$ cat src/rtl/mem_access.sv
// mem_access: MEM stage of the RV32I pipeline.
//   Decodes loads/stores from the EXE/MEM registers, drives the data-memory
//   req/ack bus, extracts and extends load data, and fills the MEM/WB registers.
//   A bus access that is not acknowledged in its first cycle holds stall_mem high
//   until ack or timeout, and MEM/WB receives a bubble on every stalled cycle.
//   XLEN is 32 in practice: the byte lanes and dmem_be assume a 4-byte word.
// Ports:
//   clk, rst                  clock, asynchronous active-high reset
//   pc/alu/rs2/instr/rd_mem   EXE/MEM register inputs
//   forward_mem               alu_mem passed straight through to EXE forwarding
//   stall_mem                 freeze IF..EXE and the EXE/MEM registers
//   dmem_*                    data-memory bus (req/we/addr/be/wdata out, rdata/ack in)
//   pc/result/instr/rd_wb     MEM/WB registers
//   mem_fault                 one-cycle pulse on misaligned/illegal access or timeout
//
// state | meaning
// ------+-------------------------------------------------------------
// IDLE  | no access outstanding; a legal mem op requests the bus here
// WAIT  | request outstanding, upstream frozen, counting toward TIMEOUT
module mem_access #(
   parameter int unsigned XLEN    = 32,
   parameter int unsigned TIMEOUT = 255
) (
   input  logic            clk,
   input  logic            rst,
   input  logic [XLEN-1:0] pc_mem,
   input  logic [XLEN-1:0] alu_mem,
   input  logic [XLEN-1:0] rs2_mem,
   input  logic [XLEN-1:0] instr_mem,
   input  logic [4:0]      rd_addr_mem,
   output logic [XLEN-1:0] forward_mem,
   output logic            stall_mem,
   output logic            dmem_req,
   output logic            dmem_we,
   output logic [XLEN-1:0] dmem_addr,
   output logic [3:0]      dmem_be,
   output logic [XLEN-1:0] dmem_wdata,
   input  logic [XLEN-1:0] dmem_rdata,
   input  logic            dmem_ack,
   output logic [XLEN-1:0] pc_wb,
   output logic [XLEN-1:0] result_wb,
   output logic [XLEN-1:0] instr_wb,
   output logic [4:0]      rd_addr_wb,
   output logic            mem_fault
);

   localparam logic [0:0] ST_IDLE = 1'b0;
   localparam logic [0:0] ST_WAIT = 1'b1;

   localparam int unsigned     CW        = (TIMEOUT < 2) ? 1 : $clog2(TIMEOUT + 1);
   localparam logic [CW-1:0]   CNT_LIMIT = CW'(TIMEOUT);
   localparam logic [XLEN-1:0] NOP_INSTR = XLEN'(32'h0000_0013);

   logic [0:0]      state_q, state_d;
   logic [CW-1:0]   cnt_q, cnt_d;
   logic [XLEN-1:0] pc_wb_q, pc_wb_d;
   logic [XLEN-1:0] result_wb_q, result_wb_d;
   logic [XLEN-1:0] instr_wb_q, instr_wb_d;
   logic [4:0]      rd_addr_wb_q, rd_addr_wb_d;
   logic            mem_fault_q, mem_fault_d;

   logic [6:0]      opcode;
   logic [2:0]      funct3;
   logic [1:0]      off;
   logic            is_load, is_store, is_mem, f3_ok, align_ok, legal_op, dec_fault;
   logic [3:0]      be_lane;
   logic [XLEN-1:0] wdata_lane;
   logic [7:0]      byte_sel;
   logic [15:0]     half_sel;
   logic [XLEN-1:0] load_val;
   logic            req, stall, done, timeout;

   // ---------------- decode ----------------
   always_comb begin
      opcode   = instr_mem[6:0];
      funct3   = instr_mem[14:12];
      off      = alu_mem[1:0];
      is_load  = (opcode == 7'b0000011);
      is_store = (opcode == 7'b0100011);
      is_mem   = is_load | is_store;
      f3_ok    = 1'b0;
      if (is_load) begin
         f3_ok = (funct3 != 3'b011) && (funct3 != 3'b110) && (funct3 != 3'b111);
      end else if (is_store) begin
         f3_ok = (funct3[2] == 1'b0) && (funct3[1:0] != 2'b11);
      end
      // funct3[1:0] encodes the access size for both loads and stores
      case (funct3[1:0])
         2'b00:   align_ok = 1'b1;
         2'b01:   align_ok = ~off[0];
         default: align_ok = (off == 2'b00);
      endcase
      legal_op  = is_mem & f3_ok & align_ok;
      dec_fault = is_mem & ~legal_op;
   end

   // ---------------- store lanes / load extract ----------------
   always_comb begin
      case (funct3[1:0])
         2'b00: begin
            be_lane    = 4'b0001 << off;
            wdata_lane = {(XLEN/8){rs2_mem[7:0]}};
         end
         2'b01: begin
            be_lane    = 4'b0011 << off;
            wdata_lane = {(XLEN/16){rs2_mem[15:0]}};
         end
         default: begin
            be_lane    = 4'b1111;
            wdata_lane = rs2_mem;
         end
      endcase

      case (off)
         2'b00:   byte_sel = dmem_rdata[7:0];
         2'b01:   byte_sel = dmem_rdata[15:8];
         2'b10:   byte_sel = dmem_rdata[23:16];
         default: byte_sel = dmem_rdata[31:24];
      endcase
      half_sel = off[1] ? dmem_rdata[31:16] : dmem_rdata[15:0];

      case (funct3)
         3'b000:  load_val = {{(XLEN-8){byte_sel[7]}}, byte_sel};
         3'b001:  load_val = {{(XLEN-16){half_sel[15]}}, half_sel};
         3'b100:  load_val = {{(XLEN-8){1'b0}}, byte_sel};
         3'b101:  load_val = {{(XLEN-16){1'b0}}, half_sel};
         default: load_val = dmem_rdata;
      endcase
   end

   // ---------------- FSM ----------------
   always_comb begin
      state_d = state_q;
      cnt_d   = cnt_q;
      req     = 1'b0;
      stall   = 1'b0;
      done    = 1'b0;
      timeout = 1'b0;
      case (state_q)
         ST_IDLE: begin
            if (legal_op) begin
               req = 1'b1;
               if (dmem_ack) begin
                  done = 1'b1;
               end else begin
                  stall   = 1'b1;
                  state_d = ST_WAIT;
                  cnt_d   = CW'(1);
               end
            end
         end
         ST_WAIT: begin
            // Timeout wins over a late ack: the request is already withdrawn.
            if ((TIMEOUT != 0) && (cnt_q == CNT_LIMIT)) begin
               timeout = 1'b1;
               state_d = ST_IDLE;
               cnt_d   = '0;
            end else begin
               req = 1'b1;
               if (dmem_ack) begin
                  done    = 1'b1;
                  state_d = ST_IDLE;
                  cnt_d   = '0;
               end else begin
                  stall = 1'b1;
                  if (TIMEOUT != 0) begin
                     cnt_d = cnt_q + CW'(1);
                  end
               end
            end
         end
         default: begin
            state_d = ST_IDLE;
            cnt_d   = '0;
         end
      endcase
   end

   // ---------------- MEM/WB next value ----------------
   always_comb begin
      pc_wb_d      = pc_mem;
      result_wb_d  = '0;
      instr_wb_d   = NOP_INSTR;
      rd_addr_wb_d = '0;
      mem_fault_d  = 1'b0;
      if (timeout) begin
         mem_fault_d = 1'b1;
      end else if (stall) begin
         // bubble: the instruction writes back once, on completion
      end else if (done) begin
         result_wb_d  = is_load ? load_val : alu_mem;
         instr_wb_d   = instr_mem;
         rd_addr_wb_d = is_store ? 5'd0 : rd_addr_mem;
      end else if ((state_q == ST_IDLE) && dec_fault) begin
         mem_fault_d = 1'b1;
      end else if (!is_mem) begin
         result_wb_d  = alu_mem;
         instr_wb_d   = instr_mem;
         rd_addr_wb_d = rd_addr_mem;
      end
   end

   always_ff @(posedge clk or posedge rst) begin
      if (rst) begin
         state_q      <= ST_IDLE;
         cnt_q        <= '0;
         pc_wb_q      <= '0;
         result_wb_q  <= '0;
         instr_wb_q   <= '0;
         rd_addr_wb_q <= '0;
         mem_fault_q  <= 1'b0;
      end else begin
         state_q      <= state_d;
         cnt_q        <= cnt_d;
         pc_wb_q      <= pc_wb_d;
         result_wb_q  <= result_wb_d;
         instr_wb_q   <= instr_wb_d;
         rd_addr_wb_q <= rd_addr_wb_d;
         mem_fault_q  <= mem_fault_d;
      end
   end

   // req/stall are combinational from state and inputs; gating with rst
   // makes them drop the instant reset is asserted.
   assign dmem_req    = req & ~rst;
   assign stall_mem   = stall & ~rst;
   assign dmem_we     = dmem_req & is_store;
   assign dmem_addr   = {alu_mem[XLEN-1:2], 2'b00};
   assign dmem_be     = be_lane;
   assign dmem_wdata  = wdata_lane;
   assign forward_mem = alu_mem;

   assign pc_wb       = pc_wb_q;
   assign result_wb   = result_wb_q;
   assign instr_wb    = instr_wb_q;
   assign rd_addr_wb  = rd_addr_wb_q;
   assign mem_fault   = mem_fault_q;

endmodule
$ cat config.mk
export PLATFORM = asap7
export DESIGN_NAME = mem_access
export DESIGN_NICKNAME = d
export VERILOG_FILES = /design/src/rtl/mem_access.sv
export SDC_FILE = /design/constraint.sdc
export NUM_CORES = 1
export LEC_CHECK = 0
export ABC_AREA = 1
export CAP_MARGIN = 10
export CORE_ASPECT_RATIO = 1.5
export CORE_MARGIN = 1
export CORE_UTILIZATION = 55
export CORNER = TC
export CTS_CLUSTER_SIZE = 20
export DETAILED_ROUTE_END_ITERATION = 10
export DONT_BUFFER_PORTS = 1
export PLACE_DENSITY = 0.84
export SYNTH_ARGS = -nofsm -noshare
export SYNTH_HDL_FRONTEND = slang
export SYNTH_SLANG_ARGS = --single-unit
$ cat constraint.sdc
# times in ps, capacitances in fF
create_clock -name clk -period 590 [get_ports clk]
set_clock_uncertainty 20 [all_clocks]
set_input_delay 29.5 -clock clk [delete_from_list [all_inputs] [get_ports clk]]
set_output_delay 29.5 -clock clk [all_outputs]
set_load 0.5 [all_outputs]
==> results of run 1 <==
flip-flops by register name (all words and copies together) (netlist names):
signal	flops
mem_fault	1
rd_addr_wb	5
pc_wb	32
cnt_q	8
state_q	1
instr_wb	32
result_wb	32
cell type report:
cell class,count,area share
sequential,111,0.299
clock buffer,9,0.00652
clock inverter,7,0.00673
tie,113,0.0351
multi-input combinational,419,0.338
timing repair buffer,442,0.230
tap,124,0.0257
inverter,188,0.0591
path summary, 6_finish.rpt:
kind / slack, ps / endpoint / depth (start not counted)
worst max-delay path: 142 / instr_wb[7] / 9
worst min-delay path: -31 / pc_wb[18] / 3
worst max register to register: 142 / instr_wb[7] / 9
worst min register to register: 34 / cnt_q[5] / 1
max in group asynchronous: 470 / instr_wb[20] / 4
min in group asynchronous: 10 / pc_wb[29] / 4
routing by layer:
metal | wire [um] | global-route usage
M2 | 860 | 0.227
M6 | 0 | 0
M7 | 0 | 0
M5 | 168 | 0.0441
M3 | 1630 | 0.273
M4 | 552 | 0.0778
report_power, final:
group	internal, uW	switching (uW)
logic	68.7	62.5
registers	176	4.92
clock network	36.2	84.0
critical path, delay by kind of cell (launching register included):
family / cells / cell delay, ps
compound gates: 1 / 25
flops: 1 / 79
buf+inv: 2 / 127
simple gates: 6 / 174
through the flow:
stage	cells	setup WS [ps]	hold WS [ps]	cell area [um^2]
3_5_place_dp	963	177	-0.839	107
6_report	1413	142	-30.6	141
2_1_floorplan	941	96.3	-0.876	112
5_1_grt	1413	135	-35.3	141
3_3_place_gp	963	186	-0.832	107
4_1_cts	1176	154	-67.3	124
cells in the final DEF (no fill, tap or decap), types with 18 or more instances in the layout:
master and n:
AOI21x1_ASAP7_75t_R 31, NOR3x2_ASAP7_75t_R 18, TIEHIx1_ASAP7_75t_R 111, OAI21x1_ASAP7_75t_R 28, AOI22x1_ASAP7_75t_R 26, BUFx2_ASAP7_75t_R 434
AO21x1_ASAP7_75t_R 33, NAND2x1_ASAP7_75t_R 56, NOR3x1_ASAP7_75t_R 18, INVx1_ASAP7_75t_R 182, NOR2x1_ASAP7_75t_R 88, AND2x2_ASAP7_75t_R 64
DFFASRHQNx1_ASAP7_75t_R 111
timing repair:
item,CTS,global route
hold buffers,197,237
gates resized for setup,0,0
hold endpoints to repair,157,102
endpoints found under the setup margin,0,0
cell families (layout without fill, tap and decap cells):
| kind of cell | after synthesis | in the layout | share of synthesized area |
|---|---|---|---|
| buffers and inverters | 298 | 646 | 0.161 |
| and+or+nand+nor | 258 | 258 | 0.263 |
| AOI/OAI and AO/OA | 155 | 155 | 0.173 |
| DFF | 111 | 111 | 0.393 |
| xor gates and xnor gates | 6 | 6 | 0.00899 |
| other | 2 | 113 | 0.000817 |
==> flow_results.org, run 1 <==
** Outcome
- The flow ran to the end, but the final reports show violations.
- The checks that failed: negative hold slack.

** Critical path
- Worst reg2reg path startpoint :: cnt_q[0]
- Timing startpoint of the critical path :: cnt_q[0]
- Setup crit end kind :: register
- The largest single stage delay on the critical path is 97 ps.
- The worst setup path is of the register to register kind.
- Worst Path Required :: roughly 640 ps
- Data on the critical path arrives at its endpoint at roughly 500 ps.
- Walking the worst path, the cells encountered are NOR2x1 > NAND2x1 > NOR2x1 > AND3x1 > AOI21x1 > NOR2x2 > BUFx3 > NOR3x1 > BUFx2.
- The cell that appears most often on the critical path is NOR2x1_ASAP7_75t_R.
- In this run the worst path has a maximum fanout of 29.
- On the critical path, the stage with the largest delay is an instance of BUFx3_ASAP7_75t_R.
- The worst setup path is launched from a register.

** Cells and area
- Across the whole layout, storage elements account for about 42 um^2.
- The number of antenna diodes in the final layout is 0.
- Core Util, Final :: 0.742
- Of the cells placed in the final design, the portion with a size suffix greater than 1 is 0.447.
- For this run, the post-layout net count is between 1000 and 1500.
- Multi-input combinational cell area :: ~48 um^2
- From synthesis to final layout, the design area changed by 31.6%.
- Fill cells in the final layout number 794.

** Detailed routing
- Average routed wire per standard cell :: between 2 and 2.5 um
- Aggregate routed wire length :: 3210 um
- Vias post-DR :: slightly above 9000
- Detailed Routing Iterations Pass 1 :: 4
- In this run, the number of DRC markers left after iteration 0 of detailed routing was around 120.
- Remaining antenna violation count :: 0
- Vias per std cell :: 6.48
- DRC errors left :: 0

** Timing
- Sum of negative setup slack :: 0 ps
- Setup repair after global routing left no endpoint under its margin.
- Setup violations remaining at the end of the flow were counted as 0.
- In this run the tightest slew margin relative to its limit is 0.251.
- Final Cycle Share :: 0.759
- Maximum clock rate :: ~2200 MHz
- The final max-slew violation count was 0.
- Shortest clock period the worst path allows after layout :: 448 ps
- For the pin with the worst max-slew slack, the measured transition is approximately 240 ps.
- Across all hold checks on the routed design, the worst slack comes to -30.6 ps.
- The count of final hold-check violations was 40.

** Synth
- After synthesis, the share of flip-flops with an asynchronous set or reset is 1.00.
- Flip-flop and latch count after synthesis :: 111
- After synthesis, the mean cell area works out to approximately 0.13 um^2.
- Top cell type's share of synthesized area :: 0.393
- Post-synth top flop :: DFFASRHQNx1_ASAP7_75t_R
- After synthesis, the most frequently instantiated cells are 183 x INVx1_ASAP7_75t_R, 111 x DFFASRHQNx1_ASAP7_75t_R, 96 x BUFx2_ASAP7_75t_R.
- In this run the cell area of the synthesized design comes to around 110 um^2.
- Top cells by area, synth :: DFFASRHQNx1_ASAP7_75t_R 39%, INVx1_ASAP7_75t_R 7.5%, NOR2x1_ASAP7_75t_R 7.2%
- The share of the Yosys chip area taken by registers is 0.393.
- DFFASRHQNx1_ASAP7_75t_R takes more of the synthesized area than any other cell.
- Number of distinct library cells after synthesis :: 33
- By instance count, the leading cell after synthesis is INVx1_ASAP7_75t_R.
- The cell count after synthesis came out at just over 800.
- Synth warnings :: 1

** Clocking
- Once the clock tree was built, the setup fixing pass inserted 0 buffers.
- The clock passes through at most 2 buffers.
- Clock latency on the worst-skew pair, taken at its later pin, is just under 70 ps.
- TritonCTS built the clock tree.
- Clock-pin slew was measured on the worst setup and hold paths at approximately 35 ps.
- Clock tree root driver cell :: BUFx4_ASAP7_75t_R
- Number of H-tree levels :: 3
- In this run, CTS created clock tree buffers numbering 9.
- Number of clock sinks :: around 110

** Die
- The floorplan step defined a die boundary enclosing 256 um^2.
- Placeable core region :: between 150 and 200 um^2
- I/O pin cnt :: 373
- Starting Density :: 0.564
- Cell row count :: 62
- In this run the vertical extent of the chip is 19.1 um.
- X dimension of the die :: between 10 and 15 um

** Worst hold path
- The path class of the tightest hold or removal check is primary input to register.
- Start point of the worst min-delay path :: pc_mem[18]

** Global route
- GR Overflow Total :: 0
- Number of global-route vias before repair :: roughly 7400
- The first global-routing pass estimated slightly above 4000 um of wire.
- Entering global routing, the biggest net connects just under 60 pins.
- Global Route Usage Sum :: 0.127

** Placed design
- Detailed-placement wirelength estimate :: between 1500 and 2000 um
- Input and output buffers added on the ports amount to 0.
- At the end of routability-driven placement, the weighted congestion stood at 0.572.

** Power
- Cell leakage power :: roughly 0.093 uW
- VDD sags by at most 0.00179 V.
- In this run the power density over the cells is approximately 3100 nW/um^2.
- Power comes to 433 uW.

** Flow run
- The tool flagged a number of max-cap violations equal to 0.
Note: power is estimated with default switching activity, not from simulation.
==> run 2: changes to the inputs <==
==> constraint.sdc (replaced) <==
# times in ps, capacitances in fF
create_clock -name clk -period 455 [get_ports clk]
set_clock_uncertainty 20 [all_clocks]
set_input_delay 22.75 -clock clk [delete_from_list [all_inputs] [get_ports clk]]
set_output_delay 22.75 -clock clk [all_outputs]
set_load 0.5 [all_outputs]
==> flow_results.org, run 2 (synthesis results as in run 1) <==
** Cells and area
- Number of fillers in the final layout :: 767 (was 794)
- The most common cell after layout, fill and taps aside was BUFx2_ASAP7_75t_R (unchanged).
- Leading cell types in the layout, fill and taps excluded :: 436 x BUFx2_ASAP7_75t_R, 182 x INVx1_ASAP7_75t_R, 111 x DFFASRHQNx1_ASAP7_75t_R, 111 x TIEHIx1_ASAP7_75t_R, 88 x NOR2x1_ASAP7_75t_R (was 434 x BUFx2_ASAP7_75t_R, 182 x INVx1_ASAP7_75t_R, 111 x DFFASRHQNx1_ASAP7_75t_R, 111 x TIEHIx1_ASAP7_75t_R, 88 x NOR2x1_ASAP7_75t_R)
- Antenna diode count :: 0 (unchanged)
- NumNets Final :: 1459 (was 1452)
- The share of cells above drive strength 1 came to 0.450 (was 0.447).
- Synth-to-layout area growth :: 32.3% (was 31.6%)

** Critical path
- FF-to-FF path depth :: 12 (was 9)
- The source of the worst register-to-register timing path is cnt_q[0] (unchanged).
- Worst path buffer plus inverter count :: 4 (was 2)
- The last element of the critical path is result_wb[5] (was instr_wb[7]).
- Most repeated library cell on the critical path :: NOR2x1_ASAP7_75t_R (unchanged)
- Slack of the worst reg-to-reg path :: 43 ps (was 142 ps)
- The cell at the slowest stage of the critical path is DFFASRHQNx1_ASAP7_75t_R (was BUFx3_ASAP7_75t_R).
- Setup crit end kind :: register (unchanged)
- Total number of cells along the worst setup path :: 12 (was 9)
- The startpoint-to-endpoint class of the critical path is register to register (unchanged).
- The data required time at the worst endpoint was 487 ps (was 636 ps).
- The cell family with the largest share of critical-path delay is simple AND/OR/NAND/NOR gates (unchanged).
- Cell breakdown of the critical path :: NOR2x1 > NAND2x1 > NOR2x1 > AND2x2 > NOR2x1 > INVx1 > AOI21x1 > BUFx3 > NOR2x1 > BUFx2 > NOR2x1 > BUFx2 (was NOR2x1 > NAND2x1 > NOR2x1 > AND3x1 > AOI21x1 > NOR2x2 > BUFx3 > NOR3x1 > BUFx2)
- Timing startpoint of the critical path :: cnt_q[0] (unchanged)
- Largest fanout on the critical path :: 30 (was 29)
- Reg-to-reg critical path endpoint :: result_wb[5] (was instr_wb[7])
- The critical path startpoint category is a register (unchanged).
- Arrival time of the worst setup path :: 444 ps (was 493 ps)
- Delay contributed by the slowest stage of the critical path :: 75 ps (was 97 ps)

** Flow run
- The number of violations of the max-capacitance limit is 0 (unchanged).

** Timing
- The relative slew slack was 0.394 (was 0.251).
- The final cycle utilization of the critical path is 0.905 (was 0.759).
- The hold slack came to -38.7 ps (was -30.6 ps).
- The clock period minus final worst setup slack was 412 ps (was 448 ps).
- Transition time at the pin with the least slew margin :: 194 ps (was 240 ps)
- The minimum setup slack in the final design was 43.1 ps (was 142 ps).
- The highest attainable clock frequency was 2430 MHz (was 2230 MHz).
- Final hold violation count :: 50 (was 40)
- Fin. max-slew vios :: 0 (unchanged)
- The final number of setup-violating endpoints came to 0 (unchanged).
- Setup repair after global routing missed its margin: no (unchanged).
- The total negative slack for setup checks is 0 ps (unchanged).

** Worst hold path
- Path class of the lowest-slack min-delay path :: primary input to register (unchanged)

** Detailed routing
- Vias per std cell :: 6.43 (was 6.48)
- The count of routing violations after the opening detailed-route iteration came to 120 (was 117).
- Aggregate routed wire length :: 3140 um (was 3210 um)
- Detailed Routing Iterations Pass 1 :: 4 (unchanged)
- The remaining routing DRC violations was 0 (unchanged).
- The count of antenna-violating nets left after detailed routing is 0 (unchanged).
- Average routed wire per standard cell :: 2.21 um (was 2.27 um)
- The total number of vias was 9133 (was 9156).

** Clocking
- The maximum clock insertion buffer count was 2 (unchanged).
- Number of clock sinks :: 111 (unchanged)
- Post CTS Setup Buffer Count :: 0 (unchanged)
- The post-CTS resize count is 0 (unchanged).
- Number of H-tree levels :: 3 (unchanged)
- Clock latency on the worst-skew pair :: 68 ps (was 69 ps)
- The number of clock buffers inserted by TritonCTS came to 9 (unchanged).
- Clock-pin slew on the worst setup and hold paths :: 35 ps (about the same)
- The library cell used as clock root buffer is BUFx4_ASAP7_75t_R (unchanged).
- TritonCTS clock tree :: built (unchanged)

** Die
- Overall die area :: 256 um^2 (unchanged)
- The number of top-level design ports was 373 (unchanged).
- The die extent in x is 13.4 um (unchanged).
- The overall die height was 19.1 um (unchanged).
- The area of the core region came to 190 um^2 (unchanged).
- Starting Density :: 0.564 (unchanged)
- The number of cell rows was 62 (unchanged).

** Power
- The peak supply drop came to 0.00167 V (was 0.00179 V).
- The power density over the cells is 3950 nW/um^2 (was 3070 nW/um^2).
- The leakage component of the power was 0.0949 uW (was 0.0932 uW).

** Global route
- Global Route Usage Sum :: 0.128 (was 0.127)
- GR Overflow Total :: 0 (unchanged)
- Number of global-route vias before repair :: 7593 (was 7373)
- The pin count of the biggest net entering global routing is 73 (was 59).
- The wire length of the first global-routing pass was 4070 um (was 4020 um).

** Placed design
- Detailed-placement wirelength estimate :: 1870 um (was 1920 um)
- The routability-driven placement congestion ratio is 0.597 (was 0.572).
- The pre-CTS setup slack is 82.4 ps (was 177 ps).
- Count of port buffers added during placement :: 0 (unchanged)

** Outcome
- Violated checks: negative hold slack (unchanged).
- Status :: complete, but fails checks (unchanged)
## run 2: repair_timing
item	CTS	global route
hold buffers	198	237
hold endpoints to repair	150	111
endpoints found under the setup margin	0	0
## run 2: worst min path at each step
stage / slack (ps) / end / startpoint / depth (start not counted)
after detailed placement: -8 / pc_wb[28] / pc_mem[28] / 0
after CTS: -73 / pc_wb[28] / pc_mem[28] / 1
after global routing: -43 / pc_wb[19] / pc_mem[19] / 3
final: -39 / pc_wb[2] / pc_mem[2] / 3
after floorplan: -8 / pc_wb[0] / pc_mem[0] / 0
after global placement: -8 / pc_wb[18] / pc_mem[18] / 0
## run 2: layout make-up
cell class	instances	area, um^2	area share
Tap cell	124	3.62	0.0255
Clock buffer	10	0.991	0.00700
Inverter	188	8.33	0.0588
Sequential cell	111	42.1	0.297
Tie cell	113	4.94	0.0349
Clock inverter	6	0.860	0.00608
Multi-Input combinational cell	419	47.6	0.336
Timing Repair Buffer	449	33.2	0.234
## run 2: through the flow
stage                     cells  area (um^2)  total power, uW  utilization  hold WS, ps
final                      1420          142              559        0.746        -38.7
after detailed placement    969          108              339        0.569        -7.59
after global placement      969          108              338        0.569        -7.58
after floorplan             941          112              344            -        -7.63
after global routing       1420          142              574        0.746        -42.7
after CTS                  1183          124              516        0.655        -73.4
## run 2: worst register-to-register path, stage by stage (launching register included)
cell and delay, ps:
DFFASRHQNx1_ASAP7_75t_R 75, NOR2x1_ASAP7_75t_R 26, NAND2x1_ASAP7_75t_R 21, NOR2x1_ASAP7_75t_R 22, AND2x2_ASAP7_75t_R 31, NOR2x1_ASAP7_75t_R 16
INVx1_ASAP7_75t_R 12, AOI21x1_ASAP7_75t_R 12, BUFx3_ASAP7_75t_R 60, NOR2x1_ASAP7_75t_R 47, BUFx2_ASAP7_75t_R 25, NOR2x1_ASAP7_75t_R 10
BUFx2_ASAP7_75t_R 18
## run 2: routing by layer
layer / wire [um] / GRT usage / part of all wire / vias to the layer above
M7: 0 / 0 / 0 / -
M6: 0 / 0 / 0 / 0
M5: 173 / 0.0510 / 0.055 / 0
M4: 501 / 0.0669 / 0.16 / 265
M3: 1600 / 0.271 / 0.51 / 904
M2: 860 / 0.240 / 0.27 / 4716
M1: - / - / - / 3248
## run 2: power by group
group / total (uW) / internal (uW) / switching, uW
logic: 170 / 89.4 / 80.6
clock network: 154 / 47.3 / 107
registers: 235 / 229 / 6.01
total: 559 / 365 / 194
